**src/rtl/oddr_serial_tx_pkg.sv**
```systemverilog
// Shared types and sizing helpers for the DDR output serializer.
package oddr_serial_tx_pkg;

    typedef enum logic {
        IDLE  = 1'b0,
        SHIFT = 1'b1
    } state_e;

    localparam int WIDTH_DEFAULT = 8;
    localparam int BEATS         = WIDTH_DEFAULT / 2;

    // Beat counter width for a given word width, never narrower than one bit.
    function automatic int cnt_width(input int width);
        int beats;
        beats = width / 2;
        return (beats <= 1) ? 1 : $clog2(beats);
    endfunction

endpackage

```
**src/rtl/oddr_serial_tx_out.sv**
```systemverilog
// DDR pin cell: Q1 is retimed on the falling edge so O is a clean mux by C.
module oddr_out_cell #(
    parameter logic IDLE_LEVEL = 1'b0
) (
    input  logic C,
    input  logic CLR_N,
    input  logic Q0,
    input  logic Q1,
    output logic O
);

    logic r_q1_neg;

    always_ff @(negedge C or negedge CLR_N) begin
        if (!CLR_N) r_q1_neg <= IDLE_LEVEL;
        else        r_q1_neg <= Q1;
    end

    assign O = C ? Q0 : r_q1_neg;

endmodule

```
**src/rtl/oddr_serial_tx.sv**
```systemverilog
// Parallel-in DDR serializer: one-word holding register, 2-bit-per-beat shifter, pin cell.
//
// state | meaning
// IDLE  | no word on Q0/Q1, waiting for the holding register to fill
// SHIFT | a beat of the current word is on Q0/Q1
module oddr_serial_tx
    import oddr_serial_tx_pkg::*;
#(
    parameter int   WIDTH      = WIDTH_DEFAULT,
    parameter logic IDLE_LEVEL = 1'b0
) (
    input  logic             C,
    input  logic             CLR_N,
    input  logic             CE,
    input  logic [WIDTH-1:0] DIN,
    input  logic             DIN_VALID,
    output logic             DIN_READY,
    output logic             Q0,
    output logic             Q1,
    output logic             O,
    output logic             FRAME,
    output logic             BUSY
);

    localparam int            N_BEATS = WIDTH / 2;
    localparam int            CW      = cnt_width(WIDTH);
    localparam logic [CW-1:0] LAST    = CW'(N_BEATS - 1);

    logic [WIDTH-1:0] r_h;
    logic             r_h_full;
    logic             r_ready;
    logic [WIDTH-1:0] r_s;
    logic [CW-1:0]    r_cnt;
    state_e           r_state;
    logic             r_q0;
    logic             r_q1;
    logic             r_frame;

    logic w_accept;
    logic w_last;
    logic w_load;

    assign w_accept = CE & DIN_VALID & r_ready;
    assign w_last   = (r_cnt == LAST);
    assign w_load   = CE & r_h_full & ((r_state == IDLE) | w_last);

    // Ready never overlaps a full H, so accept and drain are exclusive.
    always_ff @(posedge C or negedge CLR_N) begin
        if (!CLR_N) begin
            r_h      <= '0;
            r_h_full <= 1'b0;
            r_ready  <= 1'b0;
        end else if (CE) begin
            if (w_accept) begin
                r_h      <= DIN;
                r_h_full <= 1'b1;
                r_ready  <= 1'b0;
            end else if (w_load) begin
                r_h_full <= 1'b0;
                r_ready  <= 1'b1;
            end else begin
                r_ready  <= ~r_h_full;
            end
        end
    end

    always_ff @(posedge C or negedge CLR_N) begin
        if (!CLR_N) begin
            r_state <= IDLE;
            r_s     <= '0;
            r_cnt   <= '0;
            r_q0    <= IDLE_LEVEL;
            r_q1    <= IDLE_LEVEL;
            r_frame <= 1'b0;
        end else if (CE) begin
            case (r_state)
                IDLE: begin
                    if (r_h_full) begin
                        r_s     <= r_h >> 2;
                        r_q0    <= r_h[0];
                        r_q1    <= r_h[1];
                        r_cnt   <= '0;
                        r_frame <= 1'b1;
                        r_state <= SHIFT;
                    end
                end
                SHIFT: begin
                    if (w_last && r_h_full) begin
                        r_s     <= r_h >> 2;
                        r_q0    <= r_h[0];
                        r_q1    <= r_h[1];
                        r_cnt   <= '0;
                    end else if (w_last) begin
                        r_q0    <= IDLE_LEVEL;
                        r_q1    <= IDLE_LEVEL;
                        r_cnt   <= '0;
                        r_frame <= 1'b0;
                        r_state <= IDLE;
                    end else begin
                        r_s     <= r_s >> 2;
                        r_q0    <= r_s[0];
                        r_q1    <= r_s[1];
                        r_cnt   <= r_cnt + 1'b1;
                    end
                end
                default: r_state <= IDLE;
            endcase
        end
    end

    assign DIN_READY = r_ready;
    assign Q0        = r_q0;
    assign Q1        = r_q1;
    assign FRAME     = r_frame;
    assign BUSY      = r_frame | r_h_full;

    oddr_out_cell #(
        .IDLE_LEVEL (IDLE_LEVEL)
    ) u_out (
        .C     (C),
        .CLR_N (CLR_N),
        .Q0    (r_q0),
        .Q1    (r_q1),
        .O     (O)
    );

endmodule
```
**config.mk**
```make
export PLATFORM = ihp-sg13g2
export DESIGN_NAME = oddr_serial_tx
export DESIGN_NICKNAME = d
export VERILOG_FILES = /design/src/rtl/oddr_serial_tx_pkg.sv /design/src/rtl/oddr_serial_tx_out.sv /design/src/rtl/oddr_serial_tx.sv
export SDC_FILE = /design/constraint.sdc
export NUM_CORES = 1
export LEC_CHECK = 0
export BUFFER_PORTS_ARGS = -buffer_cell sg13g2_buf_2
export CAP_MARGIN = 20
export CORE_MARGIN = 20
export CORE_UTILIZATION = 45
export DETAILED_ROUTE_END_ITERATION = 12
export GPL_ROUTABILITY_DRIVEN = 0
export GPL_TIMING_DRIVEN = 0
export PLACE_DENSITY = 0.64
export SYNTH_ARGS = -nofsm -noshare
export SYNTH_HDL_FRONTEND = slang
export SYNTH_SLANG_ARGS = --single-unit
```
**constraint.sdc**
```tcl
create_clock -name C -period 1.1 [get_ports C]
set_input_delay 0.055 -clock C [delete_from_list [all_inputs] [get_ports C]]
set_output_delay 0.055 -clock C [all_outputs]
set_load 0.01 [all_outputs]
```
**ihp-sg13g2_excerpts/config.mk**
```make
# From ihp-sg13g2/config.mk (excerpt)
# The design's config.mk overrides what is set with ?=.
export DONT_USE_CELLS += \
sg13g2_lgcp_1 \
sg13g2_sighold \
sg13g2_slgcp_1 \
sg13g2_dfrbp_2
export IO_PLACER_V ?= Metal2
export IO_PLACER_H ?= Metal3
export CORE_MARGIN ?= 17.5
export PLACE_DENSITY ?= 0.65
export MIN_ROUTING_LAYER    ?= Metal2
export MAX_ROUTING_LAYER    ?= Metal5
```
**ihp-sg13g2_excerpts/tech.lef**
```lef
# From ihp-sg13g2/lef/sg13g2_tech.lef (excerpt)
LAYER Metal2
  TYPE ROUTING ;
  DIRECTION VERTICAL ;
  PITCH 0.48 ;
  WIDTH 0.20 ;
END Metal2
LAYER Metal3
  TYPE ROUTING ;
  DIRECTION HORIZONTAL ;
  PITCH 0.42 ;
  WIDTH 0.20 ;
END Metal3
LAYER Metal4
  TYPE ROUTING ;
  DIRECTION VERTICAL ;
  PITCH 0.48 ;
  WIDTH 0.20 ;
END Metal4
LAYER Metal5
  TYPE ROUTING ;
  DIRECTION HORIZONTAL ;
  PITCH 0.42 ;
  WIDTH 0.20 ;
END Metal5
# From ihp-sg13g2/lef/sg13g2_stdcell.lef (excerpt)
SITE CoreSite
  CLASS CORE ;
  SIZE 0.48 BY 3.78 ;
END CoreSite
```
**ihp-sg13g2_excerpts/setRC.tcl**
```tcl
# From ihp-sg13g2/setRC.tcl (excerpt)
# Resistance in kohm and capacitance in pF, per um of wire. Final timing uses extracted values instead.
set_layer_rc -layer Metal2 -resistance 2.53519E-03 -capacitance 1.69121E-04
set_layer_rc -layer Metal3 -resistance 1.54329E-03 -capacitance 1.82832E-04
set_layer_rc -layer Metal4 -resistance 6.31424E-04 -capacitance 1.66454E-04
set_layer_rc -layer Metal5 -resistance 6.84051E-04 -capacitance 8.57431E-05
set_wire_rc -signal -resistance 2.07259E-03 -capacitance 1.73072E-04
set_wire_rc -clock -resistance 2.48603E-03 -capacitance 1.44812E-04
```
**ihp-sg13g2_excerpts/cells.lib**
```liberty
/* Parts of the Liberty data used for synthesis and timing (excerpt, values as in the source).
   Cells: for some kinds of gate, the type with the most total area after synthesis. The tables are
   samples, cut to their first index points. Other cells, attributes and tables are omitted. */
/* ihp-sg13g2/lib/sg13g2_stdcell_typ_1p20V_25C.lib */
library (sg13g2_stdcell_typ_1p20V_25C) {
  delay_model : table_lookup;
  capacitive_load_unit (1,pf);
  leakage_power_unit : "1pW";
  time_unit : "1ns";
  voltage_unit : "1V";
  input_threshold_pct_fall : 50;
  input_threshold_pct_rise : 50;
  nom_temperature : 25;
  nom_voltage : 1.2;
  output_threshold_pct_fall : 50;
  output_threshold_pct_rise : 50;
  slew_lower_threshold_pct_fall : 20;
  slew_lower_threshold_pct_rise : 20;
  slew_upper_threshold_pct_fall : 80;
  slew_upper_threshold_pct_rise : 80;
  operating_conditions (sg13g2_stdcell_typ_1p20V_25C) {
    process : 1;
    temperature : 25;
    voltage : 1.2;
  }
  power_lut_template (passive_POWER_7x1ds1) {
    variable_1 : input_transition_time;
  }
  cell (sg13g2_a221oi_1) {
    area : 14.5152;
    cell_leakage_power : 157.856;
    pin (Y) {
      direction : "output";
      function : "!((A1*A2)+(B1*B2)+C1)";
      max_capacitance : 0.3;
    }
    pin (A1) {
      direction : "input";
      capacitance : 0.00296655;
    }
    pin (A2) {
      direction : "input";
      capacitance : 0.00300247;
    }
    pin (B1) {
      direction : "input";
      capacitance : 0.00292453;
    }
    pin (B2) {
      direction : "input";
      capacitance : 0.00302059;
    }
    pin (C1) {
      direction : "input";
      capacitance : 0.0028559;
    }
  }
  cell (sg13g2_dfrbpq_1) {
    area : 48.9888;
    cell_leakage_power : 510.516;
    pin (Q) {
      direction : "output";
      function : "IQ";
      max_capacitance : 0.3;
    }
    pin (CLK) {
      direction : "input";
      capacitance : 0.00276968;
      internal_power () {
        rise_power (passive_POWER_7x1ds1) {
          index_1 ("0.0186, 0.0966");
          values ( \
            "0.0110468, 0.0106605" \
          );
        }
      }
    }
    pin (D) {
      direction : "input";
      capacitance : 0.00141962;
    }
    pin (RESET_B) {
      direction : "input";
      capacitance : 0.00508666;
    }
    ff (IQ,IQN) {
      clear : "RESET_B'";
      clocked_on : "CLK";
      next_state : "D";
    }
  }
  cell (sg13g2_mux2_1) {
    area : 18.144;
    cell_leakage_power : 246.339;
    pin (X) {
      direction : "output";
      function : "(!S*A0)+(S*A1)";
      max_capacitance : 0.3;
    }
    pin (A0) {
      direction : "input";
      capacitance : 0.00278055;
    }
    pin (A1) {
      direction : "input";
      capacitance : 0.00288461;
    }
    pin (S) {
      direction : "input";
      capacitance : 0.00505031;
    }
  }
}
```
Word level (Yosys, flattened, before mapping)
Cells that the tools add are included.
{"block": "word_totals", "inputBits": 12, "word_cells": 60, "output_inout_bits": 6, "register_bits": 25}
{"block": "op_classes", "n_addsub": 1, "bitwise": 8, "eq_ne": 5, "n_mux": 29, "reduce_logical": 7}
{"cell": "$mux 8", "count": 3}
{"cell": "$mux 1", "count": 17}
{"cell": "$pmux 8 s2", "count": 1}
{"cell": "$pmux 1 s2", "count": 4}
{"cell": "$mux 2", "count": 3}
{"cell": "$reduce_and 2->1", "count": 3}
{"cell": "$and 1x1->1", "count": 4}
{"cell": "$ne 2x2->1 const B", "count": 2}
{"cell": "$pmux 2 s2", "count": 1}
{"cell": "$reduce_and 4->1", "count": 1}
{"cell": "$ne 3x2->1 const B", "count": 1}
{"cell": "$reduce_and 3->1", "count": 1}
{"cell": "$add 2x1->2 const B", "count": 1}
{"cell": "$eq 2x2->1 const B", "count": 1}
{"cell": "$ne 2x1->1 const B", "count": 1}
{"cell": "$not 1->1", "count": 2}
{"cell": "$or 1x1->1", "count": 2}
{"cell": "$reduce_bool 2->1", "count": 1}
{"cell": "$logic_and 1x1->1", "count": 1}

Longest topological paths before layout
{"block": "logic_depth", "word_depth": 5, "depth_mapped": 4, "depth_no_buf": 3}

By module
A second synthesis with hierarchy kept.
{"block": "unflattened", "hier_cells": 102, "area_unflattened_um2": 1992.1}
{"module": "oddr_serial_tx", "cells_each": 99, "instances": 1, "area_per_inst_um2": 1919.5}
{"module": "oddr_out_cell", "cells_each": 3, "instances": 1, "area_per_inst_um2": 72.6}

Use of the excerpt's cells after synthesis
{"cell_type": "dfrbpq_1", "count": 23, "area_um2": 1126.7}
{"cell_type": "mux2_1", "count": 11, "area_um2": 199.6}
{"cell_type": "a221oi_1", "count": 6, "area_um2": 87.1}
{"cell_type": "types not in the excerpt (18)", "count": 62, "area_um2": 578.7}
{"cell_type": "total", "count": 102, "area_um2": 1992.1}

==> impl_metrics.toml <==
[run_status]
outcome = "finished with violations"
violations = "setup timing"

[global_routing]
grt_pass1_wl_mm = 5.53
grt.total_usage = 0.0475
antenna_found_initial = 0
first_global_vias = 917
grt_max_degree = 9
grt_overflow = 0

[floorplan]
taps = 0
die_y_um = 107
start_util = 0.497
fp.coreArea_um2 = 4010
ios = 18
dieWidth_um = 107
row_count = 16
die_area_um2 = 11300

[synthesis]
synth_nets = 114
syn_inst = 102
synth_xor_area_frac = 0
synth_area_leaders = "dfrbpq_1, mux2_1, a221oi_1"
netlist_area_um2 = 1990
synth_comb_area_leader = "compound AO/OA/AOI/OAI gates"
synth_seq_cells = 23
synth-simple-area-share = 0.116
syn_avg_cell_area_um2 = 19.5
ys_seq_area_frac = 0.566
synthDistinctLibCells = 21
synth.top_cell.area_share = 0.566
ys.flop_type = "dfrbpq_1"
synth_top_area_cell = "dfrbpq_1"
synth_compound_area_frac = 0.143
synthMuxAreaShare = 0.100
yosysWarnings = 1

[drt]
num_vias = 860
viasPerCell = 5.85
dr_wl_metal4_um = 63
metal3WireLength_mm = 1.47
wl_per_cell_um = 22.5
ant_nets = 0
drtIter0Drc = 74
drc_errors = 0
routed_wirelength_mm = 3.30
drt-metal2-wl_mm = 1.77
drt_pass1_iterations = 4

[timing]
tns_ps = -151
setup_viol = 1
whs_ps = 45.9
drv_fanout = 0
worst_pin_slew_ps = 249
finalHoldViolations = 0
fin_ws_ps = -151
drv_slew = 0
max_slew_margin = 0.901
rsz0062_at_grt = "true"
fin_worst_skew_ps = 34.8

[critical_path]
endpoint_kind = "primary output"
cp-startpoint = "u_out.r_q1_neg"
rr_endpoint = "r_s[5]"
ff2ff_path_depth = 5
crit_arrival_ps = 1200
critPathKind = "flop to primary output"
cp_max_fo = 1
required_ps = 1040
reg2reg_from = "r_h_full"
cp-start-kind = "flop"
r2r_slack_ps = 90

[hold_path]
hold_class = "input pin to flop"
holdPathStages = 3
min_from = "DIN_VALID"
hold_end = "DIN_READY"

[clocking]
clk_latency_ps = 280
cts_tree = "done"
clkSlewWorstSetupHoldPaths_ps = 70

[place]
dp_cells = 130
portBuffers = 17
post-dp-hpwl_mm = 2.53

[pwr]
p_per_area_nw_per_um2 = 1260
total_power_mw = 3.07
irDropWorstVdd_v = 0.00661
p_leak_nw = 113

[cells_and_area]
drive_above_1_share = 0.218
fillers = 212
nNetsFinal = 160
utilization = 0.608
finalNonFillerCells = 147
num_antenna_cells = 0
area_delta_synth_final_pct = 22.3

[run]
cap_violations = 0
==> critical path, cell delays in order (launching register included) <==
cell and delay, ps:
dfrbpq_1 170, mux2_1 110, buf_2 90
==> sequential cells by signal, indices dropped and copies added, names as in the netlist <==
name / cells
r_s: 6
r_cnt: 2
DIN_READY: 1
FRAME: 1
r_h: 8
u_out.r_q1_neg: 1
r_state: 1
Q1: 1
r_h_full: 1
Q0: 1
==> where the power goes <==
part | total [mW] | internal (mW) | switching, mW
sequential | 1.82 | 1.67 | 0.156
combinational | 0.845 | 0.451 | 0.394
clock | 0.407 | 0.194 | 0.213
==> logic make-up after synthesis <==
group / Yosys count
flops: 23
compound gates: 26
mux: 11
buf+inv: 16
simple gates: 26
==> synthesized netlist by cell type (2+ instances only) <==
cell / count
nand2b_1: 2
a22oi_1: 3
mux2_1: 11
buf_8: 3
and2_1: 3
dfrbpq_1: 23
o21ai_1: 8
a21oi_1: 6
nor4_1: 4
nor2_1: 4
a221oi_1: 6
a21o_1: 3
nand2_1: 7
inv_1: 12
==> stage by stage <==
stage	worst slack, ps	instance area (um2)
floorplan	218	1990
global placement	1.06	2150
detailed placement	-28.9	2230
CTS	-174	2430
global route	-203	2440
finish	-151	2440
==> what timing repair did <==
action / in CTS / in global routing
endpoints found under the setup margin: 1 / 5
setup buffers: 0 / 0
hold buffers: 8 / 0
gates resized for setup: 0 / 1
pin swaps: 0 / 0
endpoints found under the hold margin: 8 / 0
==> routing by layer <==
layer	global-route usage	vias up	share of wire
Metal2	0.118	368	0.54
Metal5	0	-	0
Metal3	0.0770	23	0.44
Metal4	0.000438	0	0.019
Metal1	-	469	-
==> cells in the final DEF, fill, tap and decap left out, drive strengths merged <==
cell type	count
nor4	4
nand2b	2
nand3	1
nor2	4
dfrbpq	23
a22oi	3
nand2	8
o21ai	8
and2	4
a21o	3
and3	1
a221oi	6
a21oi	6
or2	1
nor3	1
mux2	11
buf	40
dlygate4sd3	8
inv	13
==> final cells by class <==
class	instances	area (um2)	area share
plain buffers	4	85.3	0.0350
clock buffers	9	81.6	0.0335
clock inverters	2	10.9	0.00447
inverters	11	59.9	0.0246
multi-input cells	63	715	0.293
flip-flops and latches	23	1130	0.462
repair buffers	35	357	0.147
==> worst max-delay path by stage <==
stage | end | cells past startpoint | slack [ps]
floorplan | O | 1 | 220
global placement | u_out.r_q1_neg | 1 | 1
CTS | O | 2 | -170
finish | O | 2 | -150
global route | O | 2 | -200
detailed placement | u_out.r_q1_neg | 3 | -30
No activity file was read; power rests on OpenSTA's default activity.
